### config.mk
export PLATFORM = ihp-sg13g2
export DESIGN_NAME = alu_seq
export DESIGN_NICKNAME = d
export VERILOG_FILES = /design/src/rtl/alu_pkg.sv /design/src/rtl/alu_muldiv_iter.sv /design/src/rtl/alu_seq.sv
export SDC_FILE = /design/constraint.sdc
export NUM_CORES = 1
export LEC_CHECK = 0
export CORE_MARGIN = 25
export CORE_UTILIZATION = 40
export CTS_CLUSTER_SIZE = 8
export DETAILED_ROUTE_END_ITERATION = 7
export DONT_BUFFER_PORTS = 1
export PLACE_DENSITY = 0.65
export SETUP_SLACK_MARGIN = 0.3
export SLEW_MARGIN = 30
export SYNTH_ARGS = -nofsm -noshare
export SYNTH_HDL_FRONTEND = slang
export SYNTH_SLANG_ARGS = --single-unit
### constraint.sdc
create_clock -name clk -period 4.5 [get_ports clk]
set_input_delay 0.45 -clock clk [delete_from_list [all_inputs] [get_ports clk]]
set_output_delay 0.45 -clock clk [all_outputs]
set_load 0.05 [all_outputs]
### src/rtl/alu_pkg.sv
// alu_pkg: operation encoding and FSM state type shared by the ALU control
// decoder (producer of selec) and alu_seq (consumer of selec).
package alu_pkg;

    localparam logic [2:0] ALU_ADD  = 3'd0;
    localparam logic [2:0] ALU_SUB  = 3'd1;
    localparam logic [2:0] ALU_OR   = 3'd2;
    localparam logic [2:0] ALU_AND  = 3'd3;
    localparam logic [2:0] ALU_SLT  = 3'd4;
    localparam logic [2:0] ALU_MULT = 3'd5;
    localparam logic [2:0] ALU_DIV  = 3'd6;
    localparam logic [2:0] ALU_NOP  = 3'd7;

    typedef enum logic [1:0] {
        S_IDLE,
        S_MUL,
        S_DIV
    } state_t;

endpackage

### src/rtl/alu_muldiv_iter.sv
// alu_muldiv_iter: iterative unsigned multiply / restoring divide datapath,
// one bit per clock.
//   clk, rst   clock, async active-high reset (clears all state)
//   load       capture a/b and arm the counter with WIDTH
//   div_mode   1 = divide step, 0 = multiply step (selects the step logic)
//   a, b       operands (a = multiplier / dividend, b = multiplicand / divisor)
//   last       high during the final step (counter == 1)
//   nxt_hi     value hi takes at the coming step (product high / remainder)
//   nxt_lo     value lo takes at the coming step (product low / quotient)
// Both operations share the same {hi, lo} register pair: lo starts as a and
// is consumed one bit per step while the result bits shift in.
module alu_muldiv_iter import alu_pkg::*; #(
    parameter int WIDTH = 32
) (
    input  logic             clk,
    input  logic             rst,
    input  logic             load,
    input  logic             div_mode,
    input  logic [WIDTH-1:0] a,
    input  logic [WIDTH-1:0] b,
    output logic             last,
    output logic [WIDTH-1:0] nxt_hi,
    output logic [WIDTH-1:0] nxt_lo
);

    localparam int CNT_W = $clog2(WIDTH + 1);

    logic [CNT_W-1:0] cnt;
    logic [WIDTH-1:0] acc;
    logic [WIDTH-1:0] lo;
    logic [WIDTH-1:0] opb;
    logic [WIDTH:0]   sum;
    logic [WIDTH:0]   shifted;
    logic [WIDTH:0]   trial;

    assign last = (cnt == CNT_W'(1));

    always_comb begin
        // Multiply: conditionally add multiplicand, then shift {sum, lo} right.
        sum     = {1'b0, acc} + ({1'b0, opb} & {(WIDTH + 1){lo[0]}});
        // Divide: bring the next dividend bit into the partial remainder.
        // shifted <= 2*divisor-1, so a non-negative trial always fits WIDTH bits
        // and trial[WIDTH] is a clean borrow flag.
        shifted = {acc, lo[WIDTH-1]};
        trial   = shifted - {1'b0, opb};
        if (div_mode) begin
            if (!trial[WIDTH]) begin
                nxt_hi = trial[WIDTH-1:0];
                nxt_lo = {lo[WIDTH-2:0], 1'b1};
            end else begin
                nxt_hi = shifted[WIDTH-1:0];
                nxt_lo = {lo[WIDTH-2:0], 1'b0};
            end
        end else begin
            nxt_hi = sum[WIDTH:1];
            nxt_lo = {sum[0], lo[WIDTH-1:1]};
        end
    end

    always_ff @(posedge clk or posedge rst) begin
        if (rst) begin
            cnt <= '0;
            acc <= '0;
            lo  <= '0;
            opb <= '0;
        end else if (load) begin
            cnt <= CNT_W'(WIDTH);
            acc <= '0;
            lo  <= a;
            opb <= b;
        end else if (cnt != '0) begin
            cnt <= cnt - CNT_W'(1);
            acc <= nxt_hi;
            lo  <= nxt_lo;
        end
    end

endmodule

### src/rtl/alu_seq.sv
// alu_seq: multi-cycle EX-stage execution unit.
//   clk, rst   clock, async active-high reset
//   start      request, accepted on an edge where ready=1
//   selec      operation code (alu_pkg ALU_*), sampled at accept
//   A, B       operands, sampled at accept
//   ready      1 while idle; the pipeline stalls while it is low
//   done       registered one-cycle pulse per completed operation
//   result     main result / low product word / quotient
//   hi         high product word / remainder; untouched by other ops
//   zero       registered (result == 0), updated together with result
// Single-cycle ops complete at the accept edge; mult/div run WIDTH steps in
// alu_muldiv_iter and complete on the edge the step counter reaches zero.
module alu_seq import alu_pkg::*; #(
    parameter int WIDTH = 32
) (
    input  logic             clk,
    input  logic             rst,
    input  logic             start,
    input  logic [2:0]       selec,
    input  logic [WIDTH-1:0] A,
    input  logic [WIDTH-1:0] B,
    output logic             ready,
    output logic             done,
    output logic [WIDTH-1:0] result,
    output logic [WIDTH-1:0] hi,
    output logic             zero
);

    state_t           state_q, state_d;
    logic             load;
    logic             wr_res;
    logic             wr_hi;
    logic             done_d;
    logic [WIDTH-1:0] res_d;
    logic [WIDTH-1:0] hi_d;
    logic             last;
    logic [WIDTH-1:0] nxt_hi;
    logic [WIDTH-1:0] nxt_lo;

    assign ready = (state_q == S_IDLE);

    alu_muldiv_iter #(.WIDTH(WIDTH)) u_iter (
        .clk      (clk),
        .rst      (rst),
        .load     (load),
        .div_mode (state_q == S_DIV),
        .a        (A),
        .b        (B),
        .last     (last),
        .nxt_hi   (nxt_hi),
        .nxt_lo   (nxt_lo)
    );

    always_ff @(posedge clk or posedge rst) begin
        if (rst) state_q <= S_IDLE;
        else     state_q <= state_d;
    end

    always_comb begin
        state_d = state_q;
        load    = 1'b0;
        wr_res  = 1'b0;
        wr_hi   = 1'b0;
        done_d  = 1'b0;
        res_d   = result;
        hi_d    = hi;
        case (state_q)
            S_IDLE: begin
                if (start) begin
                    done_d = 1'b1;
                    case (selec)
                        ALU_ADD: begin wr_res = 1'b1; res_d = A + B; end
                        ALU_SUB: begin wr_res = 1'b1; res_d = A - B; end
                        ALU_OR:  begin wr_res = 1'b1; res_d = A | B; end
                        ALU_AND: begin wr_res = 1'b1; res_d = A & B; end
                        ALU_SLT: begin
                            wr_res = 1'b1;
                            res_d  = {{(WIDTH-1){1'b0}}, ($signed(A) < $signed(B))};
                        end
                        ALU_MULT: begin
                            state_d = S_MUL;
                            load    = 1'b1;
                            done_d  = 1'b0;
                        end
                        ALU_DIV: begin
                            if (B == '0) begin
                                // Divide by zero resolves immediately: all-ones quotient, remainder = A.
                                wr_res = 1'b1;
                                wr_hi  = 1'b1;
                                res_d  = '1;
                                hi_d   = A;
                            end else begin
                                state_d = S_DIV;
                                load    = 1'b1;
                                done_d  = 1'b0;
                            end
                        end
                        default: ;  // NOP: pulse done only
                    endcase
                end
            end
            S_MUL, S_DIV: begin
                if (last) begin
                    state_d = S_IDLE;
                    wr_res  = 1'b1;
                    wr_hi   = 1'b1;
                    done_d  = 1'b1;
                    res_d   = nxt_lo;
                    hi_d    = nxt_hi;
                end
            end
            default: state_d = S_IDLE;
        endcase
    end

    always_ff @(posedge clk or posedge rst) begin
        if (rst) begin
            done   <= 1'b0;
            result <= '0;
            hi     <= '0;
            zero   <= 1'b1;
        end else begin
            done <= done_d;
            if (wr_res) begin
                result <= res_d;
                zero   <= (res_d == '0);
            end
            if (wr_hi) hi <= hi_d;
        end
    end

endmodule

### ihp-sg13g2_excerpts/config.mk
# Excerpt of ihp-sg13g2/config.mk
# A value set with ?= is a default, which the design's own settings replace.
export DONT_USE_CELLS += \
sg13g2_lgcp_1 \
sg13g2_sighold \
sg13g2_slgcp_1 \
sg13g2_dfrbp_2
export IO_PLACER_V ?= Metal2
export IO_PLACER_H ?= Metal3
export MIN_ROUTING_LAYER    ?= Metal2
export MAX_ROUTING_LAYER    ?= Metal5
### ihp-sg13g2_excerpts/tech.lef
# Excerpt of ihp-sg13g2/lef/sg13g2_tech.lef
LAYER Metal1
  TYPE ROUTING ;
  DIRECTION HORIZONTAL ;
  PITCH 0.42 ;
  WIDTH 0.16 ;
END Metal1
LAYER Metal2
  TYPE ROUTING ;
  DIRECTION VERTICAL ;
  PITCH 0.48 ;
  WIDTH 0.20 ;
END Metal2
LAYER Metal3
  TYPE ROUTING ;
  DIRECTION HORIZONTAL ;
  PITCH 0.42 ;
  WIDTH 0.20 ;
END Metal3
LAYER Metal4
  TYPE ROUTING ;
  DIRECTION VERTICAL ;
  PITCH 0.48 ;
  WIDTH 0.20 ;
END Metal4
LAYER Metal5
  TYPE ROUTING ;
  DIRECTION HORIZONTAL ;
  PITCH 0.42 ;
  WIDTH 0.20 ;
END Metal5
# Excerpt of ihp-sg13g2/lef/sg13g2_stdcell.lef
SITE CoreSite
  CLASS CORE ;
  SIZE 0.48 BY 3.78 ;
END CoreSite
### ihp-sg13g2_excerpts/setRC.tcl
# Excerpt of ihp-sg13g2/setRC.tcl
# Resistance in kohm and capacitance in pF, per um of wire. Final timing uses extracted values instead.
set_layer_rc -layer Metal2 -resistance 2.53519E-03 -capacitance 1.69121E-04
set_layer_rc -layer Metal3 -resistance 1.54329E-03 -capacitance 1.82832E-04
set_layer_rc -layer Metal4 -resistance 6.31424E-04 -capacitance 1.66454E-04
set_layer_rc -layer Metal5 -resistance 6.84051E-04 -capacitance 8.57431E-05
set_wire_rc -signal -resistance 2.07259E-03 -capacitance 1.73072E-04
set_wire_rc -clock -resistance 2.48603E-03 -capacitance 1.44812E-04
### ihp-sg13g2_excerpts/cells.lib
/* Excerpt of the cell library that the flow read, with its values unchanged. It holds, for a
   selection of cell families, the type with the most total area after synthesis of the first run.
   Some cells of the worst setup path after layout of the first run are included. Some of that
   path's arcs have their delay table, in full. Where several tables fit an arc's edges, the slowest
   sets its delay; tables that set no delay on this path are left out. Other cells, attributes and
   tables are omitted. */
/* ihp-sg13g2/lib/sg13g2_stdcell_typ_1p20V_25C.lib */
library (sg13g2_stdcell_typ_1p20V_25C) {
  delay_model : table_lookup;
  capacitive_load_unit (1,pf);
  leakage_power_unit : "1pW";
  time_unit : "1ns";
  voltage_unit : "1V";
  input_threshold_pct_fall : 50;
  input_threshold_pct_rise : 50;
  nom_temperature : 25;
  nom_voltage : 1.2;
  output_threshold_pct_fall : 50;
  output_threshold_pct_rise : 50;
  slew_lower_threshold_pct_fall : 20;
  slew_lower_threshold_pct_rise : 20;
  slew_upper_threshold_pct_fall : 80;
  slew_upper_threshold_pct_rise : 80;
  operating_conditions (sg13g2_stdcell_typ_1p20V_25C) {
    process : 1;
    temperature : 25;
    voltage : 1.2;
  }
  lu_table_template (TIMING_DELAY_7x7ds1) {
    variable_1 : input_net_transition;
    variable_2 : total_output_net_capacitance;
  }
  cell (sg13g2_a21oi_1) {
    area : 9.072;
    cell_leakage_power : 114.477;
    pin (Y) {
      direction : "output";
      function : "!((A1*A2)+B1)";
    }
    pin (A1) {
      direction : "input";
      capacitance : 0.00301392;
    }
    pin (A2) {
      direction : "input";
      capacitance : 0.00304949;
    }
    pin (B1) {
      direction : "input";
      capacitance : 0.00287829;
    }
  }
  cell (sg13g2_a22oi_1) {
    area : 10.8486;
    pin (Y) {
      direction : "output";
      function : "!((A1*A2)+(B1*B2))";
      timing () {
        related_pin : "A1";
        timing_sense : negative_unate;
        timing_type : combinational;
        when : "(A2 * B1)";
        cell_fall (TIMING_DELAY_7x7ds1) {
          index_1 ("0.0186, 0.0966, 0.174, 0.3294, 0.6408, 1.263, 2.5074");
          index_2 ("0.001, 0.0234, 0.039, 0.0648, 0.108, 0.18, 0.3");
          values ( \
            "0.0444888, 0.13967, 0.203851, 0.309468, 0.486088, 0.779738, 1.26916", \
            "0.0760862, 0.181709, 0.246306, 0.351995, 0.528418, 0.822452, 1.31172", \
            "0.0964667, 0.219119, 0.286968, 0.394017, 0.570446, 0.864198, 1.35382", \
            "0.125164, 0.278817, 0.357611, 0.473245, 0.653671, 0.947439, 1.43627", \
            "0.165257, 0.368365, 0.467166, 0.605635, 0.80794, 1.11461, 1.60538", \
            "0.218782, 0.495993, 0.626001, 0.805434, 1.05386, 1.40935, 1.93562", \
            "0.289321, 0.667657, 0.847273, 1.08691, 1.41549, 1.86299, 2.49097" \
          );
        }
      }
    }
    pin (A1) {
      direction : "input";
      capacitance : 0.00310361;
    }
    pin (A2) {
      direction : "input";
      capacitance : 0.00309569;
    }
    pin (B1) {
      direction : "input";
      capacitance : 0.00303787;
    }
    pin (B2) {
      direction : "input";
      capacitance : 0.00301539;
    }
  }
  cell (sg13g2_buf_1) {
    area : 7.2576;
    cell_leakage_power : 110.317;
    pin (X) {
      direction : "output";
      function : "A";
    }
    pin (A) {
      direction : "input";
      capacitance : 0.00226339;
    }
  }
  cell (sg13g2_dfrbpq_1) {
    area : 48.9888;
    cell_leakage_power : 510.516;
    pin (Q) {
      direction : "output";
      function : "IQ";
    }
    pin (CLK) {
      direction : "input";
      capacitance : 0.00276968;
    }
    pin (D) {
      direction : "input";
      capacitance : 0.00141962;
    }
    pin (RESET_B) {
      direction : "input";
      capacitance : 0.00508666;
    }
    ff (IQ,IQN) {
      clear : "RESET_B'";
      clocked_on : "CLK";
      next_state : "D";
    }
  }
  cell (sg13g2_nand2_1) {
    area : 7.2576;
    cell_leakage_power : 81.2456;
    pin (Y) {
      direction : "output";
      function : "!(A*B)";
    }
    pin (A) {
      direction : "input";
      capacitance : 0.00288593;
    }
    pin (B) {
      direction : "input";
      capacitance : 0.00297812;
    }
  }
  cell (sg13g2_o21ai_1) {
    area : 9.072;
    cell_leakage_power : 126.64;
    pin (Y) {
      direction : "output";
      function : "!((A1+A2)*B1)";
      timing () {
        related_pin : "A1";
        timing_sense : negative_unate;
        timing_type : combinational;
        cell_rise (TIMING_DELAY_7x7ds1) {
          index_1 ("0.0186, 0.0966, 0.174, 0.3294, 0.6408, 1.263, 2.5074");
          index_2 ("0.001, 0.0234, 0.039, 0.0648, 0.108, 0.18, 0.3");
          values ( \
            "0.0668415, 0.223627, 0.330984, 0.508018, 0.804765, 1.29807, 2.12143", \
            "0.0953483, 0.256032, 0.363672, 0.540956, 0.837477, 1.33134, 2.15476", \
            "0.113884, 0.283765, 0.391799, 0.569293, 0.86581, 1.36012, 2.18272", \
            "0.14018, 0.334521, 0.447091, 0.626565, 0.923634, 1.41808, 2.24234", \
            "0.177062, 0.419033, 0.545726, 0.737104, 1.04045, 1.5361, 2.35958", \
            "0.230108, 0.545586, 0.69841, 0.92049, 1.25197, 1.76604, 2.59242", \
            "0.311662, 0.729801, 0.929623, 1.20332, 1.59581, 2.17108, 3.04503" \
          );
        }
      }
    }
    pin (A1) {
      direction : "input";
      capacitance : 0.00337155;
    }
    pin (A2) {
      direction : "input";
      capacitance : 0.0033406;
    }
    pin (B1) {
      direction : "input";
      capacitance : 0.00320963;
    }
  }
  cell (sg13g2_or3_1) {
    area : 12.7008;
    pin (X) {
      direction : "output";
      function : "(A+B+C)";
      timing () {
        related_pin : "B";
        timing_sense : positive_unate;
        timing_type : combinational;
        cell_fall (TIMING_DELAY_7x7ds1) {
          index_1 ("0.0186, 0.0966, 0.174, 0.3294, 0.6408, 1.263, 2.5074");
          index_2 ("0.001, 0.0234, 0.039, 0.0648, 0.108, 0.18, 0.3");
          values ( \
            "0.128107, 0.203094, 0.240933, 0.300179, 0.396809, 0.556906, 0.823261", \
            "0.156272, 0.231527, 0.269774, 0.328907, 0.425563, 0.585704, 0.852069", \
            "0.177169, 0.254006, 0.292505, 0.351961, 0.448708, 0.608977, 0.87564", \
            "0.209146, 0.28931, 0.328312, 0.388304, 0.485781, 0.645965, 0.91237", \
            "0.253286, 0.340232, 0.380473, 0.440705, 0.538595, 0.699444, 0.966367", \
            "0.31122, 0.411361, 0.453286, 0.516435, 0.613602, 0.774322, 1.04102", \
            "0.38955, 0.50993, 0.557556, 0.623937, 0.725409, 0.886033, 1.15326" \
          );
        }
      }
    }
    pin (A) {
      direction : "input";
      capacitance : 0.00259423;
    }
    pin (B) {
      direction : "input";
      capacitance : 0.00252763;
    }
    pin (C) {
      direction : "input";
      capacitance : 0.00240308;
    }
  }
}
# --- Word-level counts from Yosys, hierarchy flattened ---
# Cells that the tools add are included.
op_classes:
  addsub: 5
  multipliers: 0
  div: 0
  n_lt_le_gt_ge: 1
  n_eq_ne: 15
  n_shift: 0
  muxes: 40
  n_bitwise: 3
  reduce_logical: 11
op_table:
  columns: ["cell", "count"]
  rows:
  - ["32-bit 2-to-1 mux", 14]
  - ["32-bit case mux with 6 select lines", 1]
  - ["32-bit case mux with 2 select lines", 2]
  - ["32-bit logical NOT", 2]
  - ["32-bit by 33-bit adder with 33-bit output", 1]
  - ["32-bit by 33-bit bitwise AND with 33-bit output", 1]
  - ["33-bit by 32-bit subtractor with 33-bit output", 1]
  - ["32-bit adder", 1]
  - ["32-bit bitwise AND", 1]
  - ["32-bit < comparator", 1]
  - ["32-bit OR", 1]
  - ["32-bit subtractor", 1]
  - ["6-bit 2-to-1 mux", 2]
  - ["1-bit case mux with 2 select lines", 6]
  - ["1-bit 2-to-1 mux", 10]
  - ["3-bit == test, second input constant", 3]
  - ["2-bit case mux with 2 select lines", 2]
  - ["3-bit by 2-bit == test with 1-bit output, second input constant", 2]
  - ["6-bit by 1-bit == test with 1-bit output, second input constant", 1]
  - ["2-bit 2-to-1 mux", 3]
  - ["6-bit AND reduction", 1]
  - ["6-bit nonzero test", 1]
  - ["6-bit by 1-bit subtractor with 6-bit output, second input constant", 1]
  - ["5-bit OR reduction", 1]
  - ["other kinds (12)", 15]
word_totals:
  reg_bits: 170
  latch_bits: 0
  ramBits: 0
  romBits: 0
  out_inout_bits: 67
  word_cells: 84
  mem_count: 0

# --- Depth between registers and ports, before layout ---
# Gate-level depths: netlist of the first run.
depth:
  depth_word: 6
  ltp_mapped: 28
  depth_no_buf: 17

# --- Cells and area by module ---
# A second synthesis of the first run with hierarchy kept.
hier_totals:
  hier_cells: 2741
  hier_area_um2: 33094.3
by_module_without_submodules:
  columns: ["mod", "instances", "cells_per_inst", "area_per_inst_um2"]
  rows:
  - ["alu_muldiv_iter", 1, 1398, 17718.6]
  - ["alu_seq", 1, 1343, 15375.7]

# --- Worst setup path after synthesis of the first run ---
# Ideal clock, no wire load.
synth_timing:
  kind: "reg2reg"
  from: "register u_iter.opb[0]"
  to: "register hi[26]"
  setup_time_ns: 0.119
  arrival_ns: 2.952
  slack_ns: 1.429
  path_stages_with_launch: 28
  period_less_slack_ns: 3.071
  path_cell_list: "dfrbpq_1 > buf_8 > nor2b_2 > buf_8 > a221oi_1 > nand3_1 > a221oi_1 > and2_1 > buf_8 > nor3_2 > a221oi_1 > or4_1 > buf_2 > a21oi_1 > o21ai_1 > buf_2 > a22oi_1 > buf_4 > or4_1 > buf_4 > a221oi_1 > buf_4 > o21ai_1 > buf_4 > buf_16 > a21oi_2 > mux2_1 > a21o_1"
synth_between:
  elab_chain_cells: 5
  elab_cells_between_ends: 7
  cone_classes: "2 x add/sub; 4 x mux; 1 x bitwise"
synth_rtl:
  columns: ["element", "line", "text"]
  rows:
  - ["from (decl)", "alu_muldiv_iter.sv:31", "logic [WIDTH-1:0] opb;"]
  - ["from (signal assigned)", "alu_muldiv_iter.sv:65", "opb <= '0;"]
  - ["from (signal assigned)", "alu_muldiv_iter.sv:70", "opb <= b;"]
  - ["32-bit by 33-bit bitwise AND with 33-bit output or 33-bit by 32-bit subtractor with 33-bit output (tied branches)", "alu_muldiv_iter.sv:40, alu_muldiv_iter.sv:45", null]
  - ["32-bit by 33-bit adder with 33-bit output or 32-bit 2-to-1 mux (tied branches)", "alu_muldiv_iter.sv:40, alu_muldiv_iter.sv:47", null]
  - ["32-bit 2-to-1 mux (*)", "alu_muldiv_iter.sv:46", "if (div_mode) begin"]
  - ["32-bit 2-to-1 mux (*)", "alu_seq.sv:103", "if (last) begin"]
  - ["32-bit case mux with 2 select lines (*)", "alu_seq.sv:67", "case (state_q)"]
  - ["to (signal assigned)", "alu_seq.sv:128", "if (wr_hi) hi <= hi_d;"]
  - ["to (decl)", "alu_seq.sv:25", "output logic [WIDTH-1:0] hi,"]
# Every way passes the cells marked *; elsewhere a longest branch is shown, timed or not. The select of a mux whose other input is x is not followed.
# A chain may end at the register's enable or synchronous reset.

# --- Final worst setup path of the first run ---
layout_timing:
  from: "register u_iter.lo[31]"
  to: "register u_iter.acc[3]"
layout_between:
  elab_chain_cells: 5
layout_rtl:
  columns: ["element", "line", "text"]
  rows:
  - ["from (decl)", "alu_muldiv_iter.sv:30", "logic [WIDTH-1:0] lo;"]
  - ["from (signal assigned)", "alu_muldiv_iter.sv:74", "lo <= nxt_lo;"]
  - ["33-bit by 32-bit subtractor with 33-bit output", "alu_muldiv_iter.sv:45", "trial = shifted - {1'b0, opb};"]
  - ["32-bit 2-to-1 mux", "alu_muldiv_iter.sv:47", "if (!trial[WIDTH]) begin"]
  - ["32-bit 2-to-1 mux", "alu_muldiv_iter.sv:46", null]
  - ["32-bit 2-to-1 mux", "alu_muldiv_iter.sv:71", "end else if (cnt != '0) begin"]
  - ["32-bit 2-to-1 mux", "alu_muldiv_iter.sv:66", "end else if (load) begin"]
  - ["to (signal assigned)", "alu_muldiv_iter.sv:73", "acc <= nxt_hi;"]
  - ["to (decl)", "alu_muldiv_iter.sv:29", "logic [WIDTH-1:0] acc;"]
# Every way passes these cells. The select of a mux whose other input is x is not followed.

# --- Use of the excerpt's cells after synthesis of the first run ---
synth_cells_by_type:
  columns: ["cell", "count", "area_um2"]
  rows:
  - ["dfrbpq_1", 170, 8328.1]
  - ["o21ai_1", 358, 3247.8]
  - ["a21oi_1", 270, 2449.4]
  - ["nand2_1", 285, 2068.4]
  - ["buf_1", 262, 1901.5]
  - ["a22oi_1", 83, 900.4]
  - ["or3_1", 17, 215.9]
  - ["other types (29)", 1299, 13678.8]
  - ["total", 2744, 32790.3]

# --- Slew, load and delay along the final worst setup path of the first run ---
# Extracted parasitics: loads include the wires, and delays are computed at the effective capacitance, not at the whole load.
layout_launch:
  kind: "reg2reg"
  launch_clk_at_ns: 0.2991
layout_arcs:
  columns: ["cell", "pins", "edge_in_out", "wire_delay_in_ns", "input_slew_ns", "fanout", "load_pF", "cell_delay_ns"]
  rows:
  - ["dfrbpq_1", "CLK -> Q", "rise -> rise", 0.0000, 0.0262, 8, 0.0480, 0.2927]
  - ["nor2b_2", "A -> Y", "rise -> fall", 0.0018, 0.1991, 7, 0.0315, 0.1270]
  - ["a221oi_1", "B2 -> Y", "fall -> rise", 0.0005, 0.0971, 2, 0.0087, 0.2060]
  - ["nand3_1", "C -> Y", "rise -> fall", 0.0001, 0.1741, 2, 0.0078, 0.1453]
  - ["a221oi_1", "A1 -> Y", "fall -> rise", 0.0000, 0.0966, 2, 0.0131, 0.2448]
  - ["and2_1", "B -> X", "rise -> rise", 0.0002, 0.2234, 3, 0.0152, 0.1780]
  - ["nor4_1", "B -> Y", "rise -> fall", 0.0001, 0.0754, 1, 0.0054, 0.0666]
  - ["nor3_1", "A -> Y", "fall -> rise", 0.0000, 0.0634, 2, 0.0266, 0.3185]
  - ["a21oi_1", "B1 -> Y", "rise -> fall", 0.0011, 0.3558, 3, 0.0114, 0.1377]
  - ["or3_1", "B -> X", "fall -> fall", 0.0001, 0.1134, 2, 0.0072, 0.1818]
  - ["o21ai_1", "B1 -> Y", "fall -> rise", 0.0001, 0.0458, 4, 0.0233, 0.1185]
  - ["a22oi_1", "A1 -> Y", "rise -> fall", 0.0005, 0.2553, 5, 0.0209, 0.2348]
  - ["or4_1", "B -> X", "fall -> fall", 0.0003, 0.1819, 3, 0.0171, 0.2922]
  - ["a221oi_1", "C1 -> Y", "fall -> rise", 0.0002, 0.0900, 5, 0.0263, 0.2783]
  - ["nor3_2", "B -> Y", "rise -> fall", 0.0005, 0.3810, 7, 0.0417, 0.2132]
  - ["buf_1", "A -> X", "fall -> fall", 0.0010, 0.1579, 4, 0.0194, 0.1486]
  - ["buf_1", "A -> X", "fall -> fall", 0.0004, 0.0707, 8, 0.0472, 0.1833]
  - ["o21ai_1", "A1 -> Y", "fall -> rise", 0.0008, 0.1509, 1, 0.0042, 0.1323]
  - ["nand3_1", "A -> Y", "rise -> fall", 0.0000, 0.0964, 2, 0.0119, 0.1410]
  - ["o21ai_1", "A1 -> Y", "fall -> rise", 0.0002, 0.1254, 1, 0.0032, 0.1187]
layout_path_end:
  arrival_ns: 4.0665
  required_time_ns: 4.6611
  slack_ns: 0.5946

==> qor.csv, run 1 <==
stage,metric,value,unit
run_status,outcome,finished with violations,
run_status,violations,max-fanout violations,
clocking,h-tree-depth,5,
finish,drive_gt1_frac,0.02343,
finish,n_antenna_cell,0,
worst_setup_path,crit_required,4.66,ns
floorplanning,core-area,80970,sq um
worst_setup_path,crit_family,simple AND/OR/NAND/NOR gates,
clocking,cts_resized,0,
detailed_routing,vias,20623,
worst_setup_path,max_stage_delay,0.32,ns
floorplanning,die_w,336.3,um
pwr,switchingPower,5.205,mW
synth,yosysTopAreaCell,dfrbpq_1,
run,max_cap_violations,0,
global_route,grt_usage,0.1110,
global_route,overflow,0,
place,io_buffers,0,
worst_setup_path,crit_chain,nor2b_2 -> a221oi_1 -> nand3_1 -> a221oi_1 -> and2_1 -> nor4_1 -> nor3_1 -> a21oi_1 -> or3_1 -> o21ai_1 -> a22oi_1 -> or4_1 -> a221oi_1 -> nor3_2 -> buf_1 -> buf_1 -> o21ai_1 -> nand3_1 -> o21ai_1,
synth,synthesis.nets,2814,
floorplanning,ioPinCount,137,
min_path,hp-class,primary input to flip-flop,
sta,fin_tns_setup,0,ns
detailed_routing,wl_per_cell,36.42,um
pwr,ir_drop,8.132,mV
synth,synth_ff_type,dfrbpq_1,
clocking,clock_latency,0.30,ns
synth,synthCells,2744,
synth,ys_ff_latch,170,
clocking,ctsLongestPathBuffers,3,
sta,rsz0062_at_grt,false,
detailed_routing,viasPerCell,7.669,
synth,netlist-cell-type-count,36,
sta,finalSetupViolCount,0,
clocking,cts_made_buffers,49,
floorplanning,num_rows,75,
synth,synth.avg_cell_area,11.95,sq um
floorplanning,tapCellCount,0,
detailed_routing,wl_metal2,43420,um
clocking,cts-root-buf,buf_16,
floorplanning,initial_core_util,0.4050,
pwr,swShare,0.4307,
sta,drv_slew,0,
sta,fanout_violations,1,
pwr,leakage,3096,nW
clocking,cts_num_sinks,170,
synth,yosysMostFrequentCell,o21ai_1,
global_route,first_global_vias,19183,
worst_setup_path,critPathKind,flip-flop to flip-flop,
sta,fin_worst_skew,0.008107,ns
detailed_routing,firstDrtPassIters,5,
detailed_routing,wl,97950,um
pwr,p_comb_frac,0.474,
finish,fillers,5178,
synth,syn_area,32790,sq um
detailed_routing,wl_metal3,45150,um
clocking,cts_tree,built,
synth,synthTopCellsByCount,"o21ai_1, nand2_1, a21oi_1",
worst_setup_path,setup.worst_path.start_class,flip-flop,
detailed_routing,topRoutingLayerUsed,Metal5,
worst_setup_path,cp_slowest_cell,nor3_1,
detailed_routing,post-route-drc-count,0,
finish,final_nets,2751,
worst_setup_path,cp_data_arrival_time,4.07,ns
synth,netlist.area_leader.share,0.2540,
floorplanning,die_area,113100,sq um
sta,max_freq,256.1,MHz
synth,synth_area_leaders,"dfrbpq_1, o21ai_1, a21oi_1, nand2_1, buf_1",
pwr,powerDensity,357.6,nW/um^2
worst_setup_path,timing.critical_path.buf_inv,2,
detailed_routing,ant_nets,0,
pwr,internal-power,6.878,mW
clocking,path_clk_slew,0.03,ns
sta,fin_crit_sh,0.8679,
floorplanning,fp.dieH,336.3,um
synth,yosysSeqAreaShare,0.2540,
worst_setup_path,cp_max_fo,8,
synth,ys.warnings.count,1,
sta,slew_headroom,0.8005,
global_route,antenna_found_initial,0,
worst_setup_path,worst_setup_path_end_kind,flip-flop,
sta,whs,0.2500,ns
finish,synthToLayoutAreaGrowth,3.065,%
global_route,grt_first_pass_wirelength,144600,um
place,hpwl,78470,um
place,gp_congestion,0.5239,
detailed_routing,wl_metal4,9267,um
sta,min_period,3.905,ns
pwr,p_clk_frac,0.186,
sta,hold_viol,0,
detailed_routing,detail_route.iter0.violations,1884,
sta,tightestPinTransition,0.5002,ns
pwr,p_seq_frac,0.341,
global_route,grt_max_degree,42,
metal layers:
metal / vias up / track usage
Metal1: 9500 / -
Metal3: 1285 / 0.1834
Metal4: 27 / 0.01244
Metal5: - / 0
Metal2: 9811 / 0.2562
power groups by stage:
stage / Sequential, mW / Combinational (mW) / Clock [mW]
after global placement: 4.12 / 5.40 / 0
final: 4.12 / 5.72 / 2.25
after CTS: 4.13 / 5.56 / 2.23
after global routing: 4.21 / 6.25 / 2.30
after floorplan: 3.71 / 4.78 / 0
after detailed placement: 4.14 / 5.51 / 0
cell type report:
class / count / area (sq um) / area share
sequential: 170 / 8328 / 0.2464
timing repair buffer: 229 / 1666 / 0.04928
clock inverter: 10 / 54.43 / 0.001610
multi-input combinational: 2116 / 20900 / 0.6183
inverter: 115 / 631.4 / 0.01868
clock buffer: 49 / 2223 / 0.06576
through the flow:
step / util / setup slack, ns / instances / cell area [sq um] / total power, mW
floorplan: - / 0.9522 / 2744 / 32790 / 8.487
global placement: 0.3889 / 0.7795 / 2626 / 31490 / 9.519
detailed placement: 0.3889 / 0.6762 / 2626 / 31490 / 9.650
CTS: 0.4171 / 0.6139 / 2685 / 33770 / 11.92
global route: 0.4174 / 0.3207 / 2689 / 33800 / 12.76
finish: 0.4174 / 0.5946 / 2689 / 33800 / 12.09
registers in the layout, indices dropped and copies added, names as in the netlist:
name,cells
zero,1
u_iter.cnt,6
u_iter.lo,32
u_iter.opb,32
done,1
result,32
hi,32
u_iter.acc,32
state_q,2
final timing paths:
check                                   start       endpoint  slack, ns  cells after the start
max in group asynchronous                 rst  u_iter.acc[2]       2.93                      5
min in group asynchronous                 rst         hi[23]       0.45                      1
worst min register to register  u_iter.acc[1]  u_iter.acc[1]       0.31                      2
worst min-delay path                     B[8]  u_iter.opb[8]       0.25                      2
worst max register to register  u_iter.lo[31]  u_iter.acc[3]       0.59                     19
worst max-delay path            u_iter.lo[31]  u_iter.acc[3]       0.59                     19
kinds of logic after synthesis:
kind of cell,count (synthesis),synth area share
buffers and inverters,458,0.1088
AO/OA/AOI/OAI,814,0.2443
AND/OR/NAND/NOR,1104,0.2981
multiplexers,64,0.03541
XOR/XNOR,134,0.05932
flip-flops,170,0.2540
what timing repair did:
item | 4_1_cts | 5_1_grt
endpoints found under the setup margin | 0 | 22
setup buffers | 0 | 4
hold buffers | 0 | 0
cell usage in the layout (no fill, tap or decap), types with 45 or more instances in the layout:
cell      Yosys  routed
nor2b_1      64      64
xnor2_1     100     100
nand2b_1     74      74
inv_1       114     124
nor3_1       87      87
a221oi_1     56      56
o21ai_1     358     358
nand2_1     285     285
a22oi_1      83      83
a21o_1       45      45
nor2_1      197     197
nand3_1     149     149
mux2_1       64      64
a21oi_1     270     270
buf_16        2      49
dfrbpq_1    170     170
buf_1       262     227
(Power assumes the default switching activity.)
==> inputs of run 2 (changes only) <==
--- a/config.mk
+++ b/config.mk
@@ -11,6 +11,7 @@
 export DETAILED_ROUTE_END_ITERATION = 7
 export DONT_BUFFER_PORTS = 1
 export PLACE_DENSITY = 0.65
+export REMOVE_ABC_BUFFERS = 1
 export SETUP_SLACK_MARGIN = 0.3
 export SLEW_MARGIN = 30
 export SYNTH_ARGS = -nofsm -noshare
==> qor.csv, run 2 (same netlist as run 1, synthesis figures left out) <==
stage,metric,value,unit,change
run_status,violations,max-fanout violations,,unchanged
clocking,ctsLongestPathBuffers,3,,unchanged
clocking,cts_num_sinks,170,,unchanged
floorplanning,core-area,80970,sq um,unchanged
sta,whs,0.2517,ns,was 0.2500 ns
pwr,leakage,3096,nW,about the same
finish,n_antenna_cell,0,,unchanged
global_route,antenna_found_initial,0,,unchanged
sta,fanout_violations,1,,unchanged
sta,rsz0062_at_grt,false,,unchanged
finish,multi_input_area,20910,sq um,was 20900 sq um
worst_setup_path,max_stage_delay,0.41,ns,was 0.32 ns
run,max_cap_violations,0,,unchanged
clocking,cts-root-buf,buf_16,,unchanged
pwr,swShare,0.4294,,was 0.4307
sta,min_period,3.936,ns,was 3.905 ns
global_route,first_global_vias,19084,,was 19.18k
global_route,grt_usage,0.1121,,was 0.1110
pwr,powerDensity,357.1,nW/um^2,was 357.6 nW/um^2
sta,fin_crit_sh,0.8746,,was 0.8679
worst_setup_path,crit_top_cell,a221oi_1,,
run_status,outcome,finished with violations,,unchanged
detailed_routing,ant_nets,0,,unchanged
floorplanning,die_area,113100,sq um,unchanged
worst_setup_path,crit_family,compound AO/OA/AOI/OAI gates,,was simple AND/OR/NAND/NOR gates
clocking,cts_made_buffers,49,,unchanged
floorplanning,fp.dieH,336.3,um,unchanged
worst_setup_path,reg2reg_from,u_iter.lo[0],,was u_iter.lo[31]
floorplanning,initial_core_util,0.4050,,unchanged
detailed_routing,detail_route.iter0.violations,2030,,was 1884
detailed_routing,viasPerCell,7.704,,was 7.669
min_path,holdPathEnd,u_iter.opb[9],,was u_iter.opb[8]
clocking,clock_latency,0.30,ns,about the same
worst_setup_path,setup.worst_path.start_class,flip-flop,,unchanged
finish,layout_commonest_cell,o21ai_1,,unchanged
detailed_routing,post-route-drc-count,0,,unchanged
finish,layout_common_cells,"o21ai_1, nand2_1, a21oi_1, buf_1, nor2_1",,unchanged
finish,regArea,8328,sq um,unchanged
worst_setup_path,crit_chain,inv_1 -> buf_1 -> buf_1 -> a22oi_1 -> and3_1 -> and3_1 -> a221oi_1 -> a221oi_1 -> o21ai_1 -> a21oi_1 -> nor4_1 -> a221oi_1 -> nand2b_1 -> a22oi_1 -> a21oi_1 -> nor4_1 -> mux2_1 -> o21ai_1,,was nor2b_2 -> a221oi_1 -> nand3_1 -> a221oi_1 -> and2_1 -> nor4_1 -> nor3_1 -> a21oi_1 -> or3_1 -> o21ai_1 -> a22oi_1 -> or4_1 -> a221oi_1 -> nor3_2 -> buf_1 -> buf_1 -> o21ai_1 -> nand3_1 -> o21ai_1
detailed_routing,wl_per_cell,37.05,um,was 36.42 um
clocking,h-tree-depth,5,,unchanged
min_path,hp-class,primary input to flip-flop,,unchanged
place,gp_congestion,0.5194,,was 0.5239
detailed_routing,firstDrtPassIters,5,,unchanged
global_route,grt_max_degree,42,,unchanged
sta,tightestPinTransition,0.7056,ns,was 0.5002 ns
global_route,overflow,0,,unchanged
finish,final_util,0.4179,,was 0.4174
clocking,path_clk_slew,0.02,ns,was 0.03 ns
detailed_routing,vias,20731,,was 20.62k
pwr,switchingPower,5.188,mW,was 5.205 mW
floorplanning,num_rows,75,,unchanged
global_route,grt_first_pass_wirelength,146100,um,was 144600 um
min_path,worstHoldPathCells,2,,unchanged
floorplanning,die_w,336.3,um,unchanged
pwr,p_comb_frac,0.473,,was 0.474
pwr,internal-power,6.890,mW,was 6.878 mW
floorplanning,ioPinCount,137,,unchanged
sta,hold_viol,0,,unchanged
min_path,min_from,B[9],,was B[8]
sta,drv_slew,0,,unchanged
pwr,p_clk_frac,0.186,,about the same
worst_setup_path,rr_endpoint,u_iter.acc[30],,was u_iter.acc[3]
floorplanning,tapCellCount,0,,unchanged
place,io_buffers,0,,unchanged
worst_setup_path,critPathKind,flip-flop to flip-flop,,unchanged
worst_setup_path,r2r_cells,18,,was 19
sta,finalSetupViolCount,0,,unchanged
detailed_routing,wl,99710,um,was 97950 um
finish,drive_gt1_frac,0.02490,,was 0.02343
place,hpwl,78570,um,was 78470 um
finish,final_nets,2753,,was 2751
worst_setup_path,worst_setup_path_end_kind,flip-flop,,unchanged
worst_setup_path,cp_slowest_cell,nor4_1,,was nor3_1
worst_setup_path,timing.critical_path.buf_inv,3,,was 2
worst_setup_path,crit_required,4.66,ns,about the same
pwr,p_seq_frac,0.341,,about the same
clocking,cts_tree,built,,unchanged
pwr,ir_drop,13.47,mV,was 8.132 mV
worst_setup_path,r2r_slack,0.56,ns,was 0.59 ns
sta,fin_worst_skew,0.01222,ns,was 0.008107 ns
finish,fillers,5161,,was 5178
worst_setup_path,cp_max_fo,8,,unchanged
sta,slew_headroom,0.7186,,was 0.8005
worst_setup_path,cp_data_arrival_time,4.10,ns,was 4.07 ns
finish,synthToLayoutAreaGrowth,3.176,%,was 3.065%
sta,max_freq,254.1,MHz,was 256.1 MHz
## run 2: how the worst max path moves through the flow
stage	startpoint	endpoint	slack, ns	depth (start not counted)
2_1_floorplan	state_q[1]	zero	-0.25	17
3_3_place_gp	u_iter.acc[11]	u_iter.acc[7]	0.70	20
3_5_place_dp	u_iter.acc[9]	u_iter.acc[7]	0.50	20
4_1_cts	u_iter.acc[9]	u_iter.acc[7]	0.48	20
5_1_grt	u_iter.acc[11]	u_iter.acc[6]	0.32	20
6_report	u_iter.lo[0]	u_iter.acc[30]	0.56	18
## run 2: area by class of cell
type                            instances  share of cell area
Multi-Input combinational cell       2116              0.6180
Sequential cell                       170              0.2461
Clock buffer                           49             0.06569
Timing Repair Buffer                  231             0.04993
Inverter                              115             0.01866
Clock inverter                         10            0.001609
## run 2: power by group through the flow
stage	Sequential, mW	Clock, mW	Combinational (mW)
floorplan	4.04	0	3.91
CTS	4.13	2.23	5.54
detailed placement	4.14	0	5.49
global placement	4.12	0	5.38
finish	4.12	2.24	5.72
global route	4.21	2.30	6.21
## run 2: repair_timing
action / CTS / global route
setup buffers: 0 / 3
endpoints found under the setup margin: 0 / 48
resized for setup: 0 / 2
hold buffers: 0 / 0
## run 2: layer usage
layer   wire length [um]  up-vias  global-route usage
Metal1                 -     9497                   -
Metal2             44960     9889              0.2663
Metal3             44670     1307              0.1805
Metal4              9652       38             0.01074
Metal5               422        -           0.0003641
## run 2: metrics by stage
step                std cells  setup TNS, ns  setup slack, ns  cell area [sq um]  power [mW]
CTS                      2688              0           0.4795              33790       11.89
global placement         2629              0           0.7046              31510       9.506
detailed placement       2629              0           0.5049              31510       9.630
global route             2691              0           0.3211              33830       12.72
finish                   2691              0           0.5643              33830       12.08
floorplan                2401        -0.2451          -0.2451              29860       7.950
==> inputs of run 3 (changes only) <==
--- a/config.mk
+++ b/config.mk
@@ -5,15 +5,17 @@
 export SDC_FILE = /design/constraint.sdc
 export NUM_CORES = 1
 export LEC_CHECK = 0
+export CELL_PAD_IN_SITES_DETAIL_PLACEMENT = 0
+export CELL_PAD_IN_SITES_GLOBAL_PLACEMENT = 1
 export CORE_MARGIN = 25
 export CORE_UTILIZATION = 40
 export CTS_CLUSTER_SIZE = 8
 export DETAILED_ROUTE_END_ITERATION = 7
 export DONT_BUFFER_PORTS = 1
-export PLACE_DENSITY = 0.65
+export PLACE_DENSITY = 0.79
 export REMOVE_ABC_BUFFERS = 1
 export SETUP_SLACK_MARGIN = 0.3
-export SLEW_MARGIN = 30
+export SLEW_MARGIN = 20
 export SYNTH_ARGS = -nofsm -noshare
 export SYNTH_HDL_FRONTEND = slang
 export SYNTH_SLANG_ARGS = --single-unit
==> qor.csv, run 3 (same netlist as run 1, synthesis figures left out) <==
stage,metric,value,unit,change
global_route,grt_max_degree,42,,unchanged
finish,layout_common_cells,"o21ai_1, nand2_1, a21oi_1, buf_1, nor2_1",,unchanged
detailed_routing,firstDrtPassIters,5,,unchanged
clocking,cts_tree,built,,unchanged
sta,fanout_violations,1,,unchanged
floorplanning,core-area,80970,sq um,unchanged
sta,slew_headroom,0.7313,,was 0.7186
run_status,outcome,finished with violations,,unchanged
finish,stdcell_count,2692,,was 2691
detailed_routing,wl,98180,um,was 99710 um
run,max_cap_violations,0,,unchanged
worst_setup_path,crit_chain,buf_1 -> nor2b_1 -> a221oi_1 -> nor3_1 -> nor4_1 -> o21ai_1 -> nor3_2 -> a221oi_1 -> or4_1 -> a21oi_1 -> o21ai_1 -> a22oi_1 -> or4_1 -> a221oi_1 -> buf_2 -> nor3_2 -> buf_2 -> buf_1 -> nor3_1 -> or4_1 -> o21ai_1,,was inv_1 -> buf_1 -> buf_1 -> a22oi_1 -> and3_1 -> and3_1 -> a221oi_1 -> a221oi_1 -> o21ai_1 -> a21oi_1 -> nor4_1 -> a221oi_1 -> nand2b_1 -> a22oi_1 -> a21oi_1 -> nor4_1 -> mux2_1 -> o21ai_1
sta,rsz0062_at_grt,false,,unchanged
pwr,p_seq_frac,0.342,,was 0.341
worst_setup_path,crit_family,simple AND/OR/NAND/NOR gates,,was compound AO/OA/AOI/OAI gates
clocking,cts_num_sinks,170,,unchanged
finish,n_antenna_cell,0,,unchanged
detailed_routing,vias,20440,,was 20.73k
detailed_routing,post-route-drc-count,0,,unchanged
worst_setup_path,cp_data_arrival_time,4.08,ns,was 4.10 ns
finish,synthToLayoutAreaGrowth,3.165,%,was 3.176%
worst_setup_path,max_stage_delay,0.28,ns,was 0.41 ns
place,io_buffers,0,,unchanged
pwr,switchingPower,5.135,mW,was 5.188 mW
min_path,hp-class,primary input to flip-flop,,unchanged
clocking,cts-root-buf,buf_16,,unchanged
global_route,grt_usage,0.1109,,was 0.1121
detailed_routing,ant_nets,0,,unchanged
worst_setup_path,crit_required,4.68,ns,was 4.66 ns
detailed_routing,wl_per_cell,36.47,um,was 37.05 um
pwr,internal-power,6.875,mW,was 6.890 mW
sta,max_freq,256.7,MHz,was 254.1 MHz
place,gp_congestion,0.5243,,was 0.5194
clocking,cts_made_buffers,49,,unchanged
pwr,swShare,0.4275,,was 0.4294
sta,finalSetupViolCount,0,,unchanged
clocking,path_clk_slew,0.02,ns,about the same
clocking,clock_latency,0.32,ns,was 0.30 ns
sta,fin_worst_skew,0.04453,ns,was 0.01222 ns
sta,hold_viol,0,,unchanged
clocking,cts_hold_buf,0,,unchanged
clocking,ctsLongestPathBuffers,3,,unchanged
worst_setup_path,cp_slowest_cell,or4_1,,was nor4_1
place,place_inst,2631,,was 2629
finish,drive_gt1_frac,0.02489,,was 0.02490
floorplanning,fp.dieH,336.3,um,unchanged
pwr,powerDensity,355.1,nW/um^2,was 357.1 nW/um^2
global_route,overflow,0,,unchanged
global_route,antenna_found_initial,0,,unchanged
pwr,finalPower,12.01,mW,was 12.08 mW
worst_setup_path,critPathKind,flip-flop to flip-flop,,unchanged
sta,drv_slew,0,,unchanged
finish,final_nets,2754,,was 2753
sta,fin_crit_sh,0.8656,,was 0.8746
detailed_routing,viasPerCell,7.593,,was 7.704
run_status,violations,max-fanout violations,,unchanged
finish,final_util,0.4178,,was 0.4179
floorplanning,initial_core_util,0.4050,,unchanged
global_route,first_global_vias,18792,,was 19.08k
finish,layout_commonest_cell,o21ai_1,,unchanged
floorplanning,num_rows,75,,unchanged
sta,min_period,3.895,ns,was 3.936 ns
floorplanning,ioPinCount,137,,unchanged
detailed_routing,detail_route.iter0.violations,1925,,was 2030
sta,tightestPinTransition,0.6738,ns,was 0.7056 ns
worst_setup_path,setup.worst_path.start_class,flip-flop,,unchanged
global_route,grt_first_pass_wirelength,143700,um,was 146100 um
worst_setup_path,worst_setup_path_end_kind,flip-flop,,unchanged
place,hpwl,77820,um,was 78570 um
worst_setup_path,timing.critical_path.buf_inv,4,,was 3
clocking,h-tree-depth,5,,unchanged
pwr,p_comb_frac,0.473,,about the same
floorplanning,tapCellCount,0,,unchanged
pwr,leakage,3099,nW,was 3096 nW
worst_setup_path,cp_max_fo,8,,unchanged
floorplanning,die_area,113100,sq um,unchanged
floorplanning,die_w,336.3,um,unchanged
pwr,p_clk_frac,0.185,,was 0.186
pwr,ir_drop,6.085,mV,was 13.47 mV
-- run 3: cell types whose count changed in the layout (fill, tap and decap cells not counted), sizes merged --
| cell | change |
|---|---|
| buf | +1 |
-- run 3: power by group through the flow --
stage                     Clock [mW]  Sequential [mW]  Combinational [mW]
after CTS                       2.21             4.13                5.54
after global placement             0             4.12                5.40
after global routing            2.29             4.20                6.22
after detailed placement           0             4.14                5.50
final                           2.22             4.10                5.69
after floorplan                    0             4.04                3.91
-- run 3: repair_timing --
action	CTS	global route
setup buffers	0	2
endpoints found under the setup margin	0	25
gates resized for setup	0	1
hold endpoints to repair	0	0
-- run 3: layout make-up --
cell class / instances / area (sq um)
timing repair buffer: 232 / 1693
fill: 5160 / 47140
multi-input combinational: 2116 / 20900
clock buffer: 49 / 2223
sequential: 170 / 8328
clock inverter: 10 / 54.43
inverter: 115 / 631.4
-- run 3: path summary, 6_finish.rpt --
path,start,slack [ns],to,depth (start not counted)
hold / removal,B[10],0.23,u_iter.opb[10],2
min in group asynchronous,rst,0.47,result[23],1
setup reg to reg,u_iter.acc[6],0.60,hi[6],21
hold reg to reg,u_iter.cnt[5],0.29,u_iter.cnt[4],2
setup / recovery,u_iter.acc[6],0.60,hi[6],21
max in group asynchronous,rst,2.95,u_iter.acc[14],5
-- run 3: routing by layer --
metal	vias up	wire length, um	global-route usage
Metal5	-	184	0.0002124
Metal4	37	7998	0.009535
Metal3	1109	43890	0.1752
Metal2	9768	46110	0.2688
Metal1	9526	-	-
-- run 3: per-stage QoR --
stage | worst slack, ns | area (sq um) | hold WS, ns | TNS, ns
CTS | 0.6099 | 33810 | 0.1861 | 0
floorplan | -0.2451 | 29860 | 0.2838 | -0.2451
finish | 0.6047 | 33830 | 0.2276 | 0
global placement | 0.7530 | 31530 | 0.2863 | 0
global route | 0.2955 | 33830 | 0.1146 | 0
detailed placement | 0.6583 | 31530 | 0.2948 | 0
